===== config.mk =====
export PLATFORM = asap7
export DESIGN_NAME = inst_fetch_unit
export DESIGN_NICKNAME = d
export VERILOG_FILES = /design/src/rtl/inst_fetch_unit.sv
export SDC_FILE = /design/constraint.sdc
export NUM_CORES = 1
export LEC_CHECK = 0
export BUFFER_PORTS_ARGS = -buffer_cell BUFx4_ASAP7_75t_R
export CORE_UTILIZATION = 54
export CORNER = BC
export CTS_CLUSTER_SIZE = 30
export DETAILED_ROUTE_END_ITERATION = 12
export GPL_TIMING_DRIVEN = 0
export HOLD_SLACK_MARGIN = 10.0
export PLACE_DENSITY_LB_ADDON = 0.08
export SETUP_SLACK_MARGIN = 20.0
export SLEW_MARGIN = 15
export SYNTH_ARGS = -nofsm -noshare
export SYNTH_HDL_FRONTEND = slang
export SYNTH_SLANG_ARGS = --single-unit

===== constraint.sdc =====
# times in ps, capacitances in fF
create_clock -name clk -period 360 [get_ports clk]
set_input_delay 36 -clock clk [delete_from_list [all_inputs] [get_ports clk]]
set_output_delay 36 -clock clk [all_outputs]
set_load 10 [all_outputs]

===== src/rtl/inst_fetch_unit.sv =====
// inst_fetch_unit: fetches one instruction per pc strobe over a req/ack memory port.
// Define FETCH_CACHE_EN to add a one-entry last-instruction buffer.
module inst_fetch_unit #(
    parameter int         MEM_LAT_MAX = 15,
    parameter logic [5:0] HALT_OPCODE = 6'h3F
) (
    input  logic        clk,
    input  logic        RST,
    input  logic [31:0] pc,
    input  logic        pc_valid,
    output logic [31:0] mem_addr,
    output logic        mem_req,
    input  logic        mem_ack,
    input  logic [31:0] mem_rdata,
    output logic [31:0] ins,
    output logic [5:0]  opcode,
    output logic [15:0] immd16,
    output logic [25:0] immd26,
    output logic        ins_valid,
    output logic        stall,
    output logic        fault,
    output logic        halted
);
    typedef enum logic [1:0] {IDLE, WAIT, HALT} state_t;
    localparam logic [7:0] LAT = 8'(MEM_LAT_MAX);
    state_t      state;
    logic [7:0]  cnt;
    logic [7:0]  cnt_nx;
    logic        hit;
    logic [31:0] hit_data;
    assign cnt_nx = cnt + 8'd1;
    assign opcode = ins[31:26];
    assign immd16 = ins[15:0];
    assign immd26 = ins[25:0];
`ifdef FETCH_CACHE_EN
    logic [31:0] tag;
    logic [31:0] cdata;
    logic        cvalid;
    assign hit      = cvalid && tag == pc;
    assign hit_data = cdata;
    always_ff @(posedge clk or negedge RST) begin
        if (!RST) begin
            tag    <= '0;
            cdata  <= '0;
            cvalid <= 1'b0;
        end else if (state == WAIT && mem_ack) begin
            tag    <= mem_addr;
            cdata  <= mem_rdata;
            cvalid <= 1'b1;
        end
    end
`else
    assign hit      = 1'b0;
    assign hit_data = '0;
`endif
    always_ff @(posedge clk or negedge RST) begin
        if (!RST) begin
            state     <= IDLE;
            cnt       <= '0;
            mem_addr  <= '0;
            mem_req   <= 1'b0;
            ins       <= '0;
            ins_valid <= 1'b0;
            stall     <= 1'b0;
            fault     <= 1'b0;
            halted    <= 1'b0;
        end else begin
            ins_valid <= 1'b0;
            case (state)
                IDLE: if (pc_valid && !halted) begin
                    if (pc[1:0] != 2'b00) begin
                        ins       <= '0;
                        fault     <= 1'b1;
                        ins_valid <= 1'b1;
                    end else if (hit) begin
                        ins       <= hit_data;
                        ins_valid <= 1'b1;
                        fault     <= 1'b0;
                        if (hit_data[31:26] == HALT_OPCODE) begin
                            halted <= 1'b1;
                            stall  <= 1'b1;
                            state  <= HALT;
                        end
                    end else begin
                        mem_addr <= pc;
                        mem_req  <= 1'b1;
                        stall    <= 1'b1;
                        fault    <= 1'b0;
                        cnt      <= '0;
                        state    <= WAIT;
                    end
                end
                WAIT: begin
                    if (mem_ack) begin
                        ins       <= mem_rdata;
                        ins_valid <= 1'b1;
                        mem_req   <= 1'b0;
                        halted    <= mem_rdata[31:26] == HALT_OPCODE;
                        stall     <= mem_rdata[31:26] == HALT_OPCODE;
                        state     <= mem_rdata[31:26] == HALT_OPCODE ? HALT : IDLE;
                    end else begin
                        cnt <= cnt_nx;
                        if (cnt_nx == LAT) begin
                            mem_req   <= 1'b0;
                            ins       <= '0;
                            fault     <= 1'b1;
                            ins_valid <= 1'b1;
                            stall     <= 1'b0;
                            state     <= IDLE;
                        end
                    end
                end
                HALT: begin
                    stall   <= 1'b1;
                    mem_req <= 1'b0;
                end
                default: state <= IDLE;
            endcase
        end
    end
endmodule


======== Word-level counts from Yosys, hierarchy flattened ========
Index checks and enable logic that the tools add are counted.
storage, ports and cells
  bits in registers ....................... 79
  input bits .............................. 68
  output and inout bits ................... 117
  word-level logic and storage cells ...... 66
cells by class
  add/subtract/negate cells ............... 1
  eq/ne operators ......................... 10
  multiplexer cells ....................... 31
  bitwise operators ....................... 2
  reduce and logical (&&, ||, !) cells .... 13
operators with widths
  kind                   number
  $mux W32               4
  $pmux W32 S2           1
  $mux W8                3
  $reduce_and A4 Y1      5
  $pmux W8 S2            1
  $mux W1                12
  $mux W2                5
  $ne A2 B2 Y1 const B   5
  $add A8 B1 Y8 const B  1
  $eq A8 B4 Y1 const B   1
  $eq A6 B6 Y1 const B   1
  $pmux W1 S3            2
  $pmux W2 S3            1
  $pmux W1 S2            2
  $reduce_bool A2 Y1     2
  $ne A3 B3 Y1 const B   1
  $reduce_and A3 Y1      1
  $reduce_bool A3 Y1     1
  $eq A2 B1 Y1 const B   1
  $eq A2 B2 Y1 const B   1
  $logic_not A2 Y1       1
  $not A1 Y1             2
  $reduce_and A2 Y1      1
  $logic_and A1 B1 Y1    1
  $logic_not A1 Y1       1

======== Depth between registers and ports, before layout ========
Gate-level depths: netlist of the first run.
  depth after elaboration ................. 5
  gate-level depth with buffers ........... 6
  depth with buffers taken out ............ 4

======== Worst setup path before layout of the first run ========
No wires, ideal clock.
  path type ............................... flip-flop to flip-flop
  start ................................... reg cnt[5]
  end ..................................... reg ins[22]
  library setup time ...................... 14.8 ps
  arrival ................................. 164.7 ps
  required time ........................... 345.2 ps
  slack ................................... 180.6 ps
  stages on the path, launching flop included .. 6
  path buffers ............................ 1
  period minus slack after synthesis ...... 179.4 ps
  path through ............................ DFFASRHQNx1 > AND3x4 > AND5x2 > OAI21x1 > BUFx6f > AO22x2
on the way
  cells in the longest elaborated chain, start to end .. 4
ends and longest elaborated chain
  what                                RTL line  RTL
  start, declared                     27        logic [7:0] cnt;
  start signal, assigned              102       cnt <= cnt_nx;
  $add A8 B1 Y8                       31        assign cnt_nx = cnt + 8'd1;
  $eq A8 B4 Y1                        103       if (cnt_nx == LAT) begin
  $ne A3 B3 Y1 (no source line)       n/a
  $reduce_and A4 Y1 (no source line)  n/a
  end signal, assigned                76        ins <= hit_data;
  end signal, assigned                95        ins <= mem_rdata;
  end, declared                       15        output logic [31:0] ins,
No other way between the ends.
A chain may end at the register's enable or synchronous reset.

======== Worst setup path in the final report of the first run ========
  start ................................... reg cnt[5]
  end ..................................... reg ins[3]
The elaborated chain is that of the path after synthesis.

==> results of run 1 <==
==> layout make-up <==
| cell class | instances | area share, % |
|---|---|---|
| clock buffer | 13 | 1.53 |
| tap | 74 | 2.44 |
| timing repair buffer | 254 | 27.0 |
| sequential | 79 | 33.9 |
| tie | 79 | 3.91 |
| inverter | 81 | 4.04 |
| clock inverter | 2 | 0.181 |
| multi-input combinational | 165 | 20.9 |
| buffer | 65 | 6.08 |
==> timing repair <==
action / 4_1_cts / 5_1_grt
endpoints found under the setup margin: 0 / 0
hold buffers: 61 / 9
hold endpoints to repair: 61 / 19
==> cell families (layout without fill, tap and decap cells) <==
group,count (synthesis),count (layout)
AOI/OAI and AO/OA,94,94
other,1,79
buffers and inverters,146,415
and+or+nand+nor,71,71
DFF,79,79
==> metrics by stage <==
stage | std cells | util [%] | worst slack [ps]
after detailed placement | 727 | 79.8 | 168
final | 812 | 86.3 | 158
after global placement | 727 | 79.8 | 171
after floorplan | 469 | - | 181
after global routing | 812 | 86.3 | 154
after CTS | 803 | 85.6 | 161
==> layout by cell type (no fill, tap or decap), types with 3 or more instances in the layout <==
| master | instances |
|---|---|
| BUFx3 | 4 |
| INVx1 | 80 |
| NOR2x1 | 6 |
| BUFx6f | 8 |
| AND2x4 | 6 |
| AND2x2 | 27 |
| DFFASRHQNx1 | 79 |
| NAND2x1 | 6 |
| OAI21x1 | 3 |
| BUFx4 | 184 |
| AO22x1 | 4 |
| AO21x1 | 16 |
| BUFx8 | 4 |
| OR2x2 | 4 |
| OA211x2 | 5 |
| OA21x2 | 6 |
| TIEHIx1 | 79 |
| AO22x2 | 29 |
| BUFx2 | 132 |
| AND3x1 | 9 |
| AO21x2 | 24 |
==> sequential cells by signal, summed over array words and instances (netlist names) <==
| signal | count |
|---|---|
| fault | 1 |
| stall | 1 |
| ins_valid | 1 |
| state | 2 |
| mem_addr | 32 |
| mem_req | 1 |
| ins | 32 |
| halted | 1 |
| cnt | 8 |
==> layer usage <==
metal | track usage [%] | up-vias | part of all wire, %
M4 | 4.55 | 121 | 13
M6 | 0 | 0 | 0
M5 | 4.81 | 0 | 7.6
M1 | - | 1802 | -
M2 | 22.8 | 2488 | 29
M3 | 24.8 | 390 | 51
M7 | 0 | - | 0
==> cell usage after synthesis, drive strengths merged <==
library cell  count  area share [%]
INV              81             6.2
DFFASRHQN        79              52
BUF              65             9.4
AO21             40             6.7
AND2             33             5.6
AO22             33             8.3
AND3             10             1.7
NAND2             7             1.2
NOR2              6            0.91
OA21              6             1.1
OA211             5             1.0
OR2               4            0.61
OAI21             3            0.61
OR3               3            0.48
AND4              2            0.36
AOI21             2            0.41
OA22              2            0.51
OR4               2            0.38
OR5               2            0.41
AND5              1            0.51
AO211             1            0.41
AOI211            1            0.30
NAND3             1            0.51
OAI22             1            0.25
TIEHI             1           0.076
==> how the worst min path moves through the flow <==
| stage | from | endpoint | slack (ps) | depth (start not counted) |
|---|---|---|---|---|
| global route | mem_rdata[20] | ins[20] | 9 | 3 |
| floorplan | RST | cnt[0] | 19 | 0 |
| global placement | mem_addr[0] | mem_addr[0] | 47 | 2 |
| finish | RST | mem_addr[2] | 13 | 2 |
| CTS | mem_rdata[24] | ins[24] | 13 | 3 |
| detailed placement | mem_addr[1] | mem_addr[1] | 47 | 2 |
==> power breakdown <==
group	switching, uW	leakage [uW]	total, uW	internal [uW]
sequential	36.7	0.00854	428	392
combinational	638	0.0386	1060	426
clock	112	0.00111	199	86.5
==> flow_metrics.py, run 1 <==
metrics = {
    "run_status": {
        "status": "complete, no violations",
    },
    "clock_tree": {
        "cts_made_buffers": 9,
        "cts_tree": "built",
        "clk_latency_ps": 48,
        "clkTransAtPathRegs_ps": 28,
        "cts.path.max_buffers": 2,
        "cts_sinks": 79,
        "h-tree-depth": 3,
        "cts_resized": 0,
        "root_buffer": "BUFx2",
        "cts_setup_buffers": 0,
    },
    "placement": {
        "numPortBuffers": 184,
        "place_area_um2": 81.8,
        "dp_hpwl_um": 1060,
        "gp_congestion": 0.559,
    },
    "worst_setup_path": {
        "startpoint_type": "flop",
        "worstSetupPathType": "flop to flop",
        "crit_end": "ins[3]",
        "crit_start": "cnt[5]",
        "crit_required_ps": 394,
        "worstPathCellList": "AND3x4 > AND5x2 > OAI21x1 > BUFx6f > AO22x2",
        "reg2reg_from": "cnt[5]",
        "worstRegToRegCells": 5,
        "cp-end-kind": "flop",
        "cp_slowest_cell": "DFFASRHQNx1",
        "crit_family": "flip-flops",
        "cp_num_buf_inv": 1,
        "r2r_slack_ps": 158,
        "r2r-end": "ins[3]",
        "critical_path_arrival_ps": 236,
        "crit_fanout": 10,
        "slowest_delay_ps": 62,
        "critical_path_depth": 5,
    },
    "routing": {
        "wl_m2_um": 425,
        "route.detailed.wl_per_inst_um": 1.81,
        "firstDrtPassIters": 4,
        "drt-initial-drc-count": 110,
        "vias": 4801,
        "wl_um": 1470,
        "routed-wl-m4_um": 186,
        "via_per_inst": 5.91,
        "m3_length_um": 747,
        "drcViolationCount": 0,
        "ant_nets": 0,
    },
    "sta": {
        "maxSlewHeadroom_pct": 39.7,
        "period_needed_ps": 202,
        "setup_viol": 0,
        "finalCritPeriodShare_pct": 56.0,
        "hold-worst-slack_ps": 12.7,
        "drv_slew": 0,
        "grt_setup_unrepaired": "false",
        "timing.setup.tns_ps": 0,
        "max_freq_mhz": 4960,
        "finalHoldViolCount": 0,
        "skew_ps": 4.69,
        "tightest_slew_ps": 193,
    },
    "floorplanning": {
        "die-area_um2": 152,
        "num_rows": 37,
        "die_w_um": 12.3,
        "io_pins": 185,
        "core_region_area_um2": 102,
        "start_util_pct": 56.1,
        "die_h_um": 12.3,
    },
    "grt": {
        "grt_util_all_layers_pct": 11.6,
        "grt-ovfl-total": 0,
        "grt_pass1_vias": 4676,
        "grt_pass1_wl_um": 2250,
        "grt_max_degree": 80,
    },
    "layout": {
        "n_antenna_cell": 0,
        "stdcell_area_um2": 88.4,
        "final-seq-area_um2": 29.9,
        "syn2layout_area_growth_pct": 53.9,
        "fillers": 408,
        "drive_gt1_share_pct": 60.3,
        "fin_nets": 802,
        "multi_input_area_um2": 18.5,
    },
    "synth": {
        "synthXorXnorAreaFrac_pct": 0,
        "synth-seq-cells": 79,
        "ys_seq_area_share_pct": 52.1,
        "yosys_warnings": 1,
        "syn_inst": 391,
        "synth.avg_cell_area_um2": 0.147,
        "syn_area_um2": 57.5,
        "synth-simple-area-share_pct": 12.7,
        "synth_cell_types": 35,
        "synth_compound_area_share_pct": 19.5,
        "synth_comb_area_leader": "compound AO/OA/AOI/OAI gates",
        "synth-adder-area-share_pct": 0,
    },
    "min_path": {
        "hp-class": "primary input to async pin",
    },
    "power": {
        "power_uw": 1690,
        "power.density_nw_per_um2": 19100,
        "p_leak_uw": 0.0482,
        "peakVddDrop_mv": 9.87,
    },
    "job": {
        "max_cap_violations": 0,
    },
}
Note: power is estimated with default switching activity, not from simulation.
==> inputs of run 2 (changes only) <==
--- a/config.mk
+++ b/config.mk
@@ -6,7 +6,7 @@
 export NUM_CORES = 1
 export LEC_CHECK = 0
 export BUFFER_PORTS_ARGS = -buffer_cell BUFx4_ASAP7_75t_R
-export CORE_UTILIZATION = 54
+export CORE_UTILIZATION = 45
 export CORNER = BC
 export CTS_CLUSTER_SIZE = 30
 export DETAILED_ROUTE_END_ITERATION = 12
==> constraint.sdc (replaced) <==
# times in ps, capacitances in fF
create_clock -name clk -period 180 [get_ports clk]
set_input_delay 18 -clock clk [delete_from_list [all_inputs] [get_ports clk]]
set_output_delay 18 -clock clk [all_outputs]
set_load 10 [all_outputs]
==> flow_metrics.py, run 2 (synthesis gave the netlist of run 1 again) <==
metrics = {
    "run_status": {
        "status": "complete, no violations",
    },
    "grt": {
        "grt_util_all_layers_pct": 11.2,
        "grt_pass1_wl_um": 2560,
        "grt_use_m2_pct": 23.6,
        "grt-ovfl-total": 0,
        "grt_pass1_vias": 5322,
        "grt_max_degree": 79,
        "m3_usage_pct": 23.0,
        "busiest_layer": "M2",
        "m4_usage_pct": 3.65,
    },
    "sta": {
        "setup_viol": 0,
        "period_needed_ps": 179,
        "setup_ws_ps": 1.21,
        "finalCritPeriodShare_pct": 99.3,
        "maxSlewHeadroom_pct": 43.2,
        "finalHoldViolCount": 0,
        "drv_slew": 0,
        "max_freq_mhz": 5590,
        "grt_setup_unrepaired": "true",
        "skew_ps": 3.91,
        "tightest_slew_ps": 182,
    },
    "job": {
        "max_cap_violations": 0,
    },
    "clock_tree": {
        "clkTransAtPathRegs_ps": 19,
        "cts_tree": "built",
        "cts_sinks": 79,
        "h-tree-depth": 3,
        "clk_latency_ps": 48,
        "cts.path.max_buffers": 2,
        "root_buffer": "BUFx4",
        "cts_made_buffers": 9,
    },
    "power": {
        "p_leak_uw": 0.0637,
        "power.density_nw_per_um2": 35600,
        "peakVddDrop_mv": 22.7,
    },
    "layout": {
        "final_core_util_pct": 83.1,
        "final_common_cell": "BUFx2",
        "mostFrequentLayoutCells": "220 x BUFx2, 144 x BUFx4, 79 x DFFASRHQNx1, 79 x TIEHIx1, 49 x INVx1",
        "syn2layout_area_growth_pct": 79.9,
        "n_antenna_cell": 0,
        "top_regs": "ins: 32 flops, mem_addr: 32 flops, cnt: 8 flops",
        "drive_gt1_share_pct": 70.7,
        "fin_nets": 938,
    },
    "worst_setup_path": {
        "slowest_delay_ps": 41,
        "crit_family": "compound AO/OA/AOI/OAI gates",
        "startpoint_type": "flop",
        "crit_fanout": 5,
        "cp_num_buf_inv": 3,
        "cp-end-kind": "flop",
        "path_common_cell": "BUFx3",
        "crit_required_ps": 214,
        "cp_slowest_cell": "DFFASRHQNx1",
        "critical_path_arrival_ps": 213,
        "worstSetupPathType": "flop to flop",
        "worstPathCellList": "BUFx3 > OA211x2 > OA21x2 > OAI21x1 > BUFx3 > BUFx6f > AO22x2",
    },
    "routing": {
        "wl_um": 1690,
        "m3_length_um": 872,
        "firstDrtPassIters": 3,
        "vias": 5541,
        "wl_m2_um": 555,
        "route.detailed.wl_per_inst_um": 1.76,
        "drt-initial-drc-count": 80,
        "drcViolationCount": 0,
        "routed-wl-m4_um": 164,
        "ant_nets": 0,
        "via_per_inst": 5.80,
    },
    "floorplanning": {
        "die-area_um2": 177,
        "die_w_um": 13.3,
        "die_h_um": 13.3,
        "start_util_pct": 46.2,
        "io_pins": 185,
        "num_rows": 41,
        "core_region_area_um2": 124,
    },
    "placement": {
        "pre_cts_slack_ps": -6.57,
        "numPortBuffers": 184,
        "gp_congestion": 0.540,
        "dp_hpwl_um": 1030,
    },
    "min_path": {
        "hp-class": "primary input to async pin",
    },
}
[run 2: cell types whose count changed in the layout (fill, tap and decap cells not counted), moves of 3 or more]
cell / change
INVx1: -31
AO22x2: +3
AND2x4: +21
BUFx4: -40
BUFx2: +88
AND2x2: -21
BUFx6f: +29
BUFx3: +25
AO22x1: -3
INVx2: +30
BUFx4f: +36
[run 2: worst reg2reg max path, stage delays in order (launching register included)]
cell,delay [ps]
DFFASRHQNx1,41
BUFx3,19
OA211x2,27
OA21x2,18
OAI21x1,9
BUFx3,20
BUFx6f,14
AO22x2,18
[run 2: final cells by class]
type | count | area (um^2)
Sequential cell | 79 | 29.9
Tie cell | 79 | 3.46
Buffer | 65 | 5.61
Multi-Input combinational cell | 165 | 20.1
Timing Repair Buffer | 390 | 36.2
Clock buffer | 14 | 1.65
Tap cell | 82 | 2.39
Inverter | 81 | 4.07
Fill cell | 513 | 21.0
[run 2: metal layers]
metal,share of wire [%],vias up
M1,-,2073
M2,33,2925
M3,52,419
M4,9.7,122
M5,5.5,2
M6,0,0
M7,0,-
[run 2: what timing repair did]
item,4_1_cts,5_1_grt
resized for setup,46,84
gates cloned,5,2
endpoints found under the setup margin,102,125
hold endpoints to repair,143,22
hold buffers,149,20
setup buffers,25,5
pin swaps,34,26
[run 2: where the power goes]
group	internal, uW	switching (uW)	total (uW)	leakage, uW
registers	786	79.3	865	0.00854
logic	1030	1350	2380	0.0539
clock network	220	217	438	0.00130
total	2040	1640	3680	0.0637
[run 2: through the flow]
step                      cells  area, um^2  TNS (ps)  hold slack [ps]  power (uW)
after floorplan             469        62.3         0             1.10        2470
after global placement      735        83.5      -139             37.0        3020
after detailed placement    735        83.5      -169             37.2        3030
after CTS                   928        99.6         0             10.0        3600
after global routing        955         103     -18.2             10.0        3770
final                       955         103         0             12.9        3680
[run 2: worst paths after layout]
check                            start           to  slack, ps  cells after the start
setup / recovery                halted      ins[22]          1                      7
hold / removal                     RST       cnt[0]         13                      4
setup reg to reg                halted      ins[22]          1                      7
hold reg to reg            mem_addr[1]  mem_addr[1]         49                      2
max in group asynchronous          RST       ins[8]        108                      4
min in group clk                 pc[6]  mem_addr[6]         13                      4
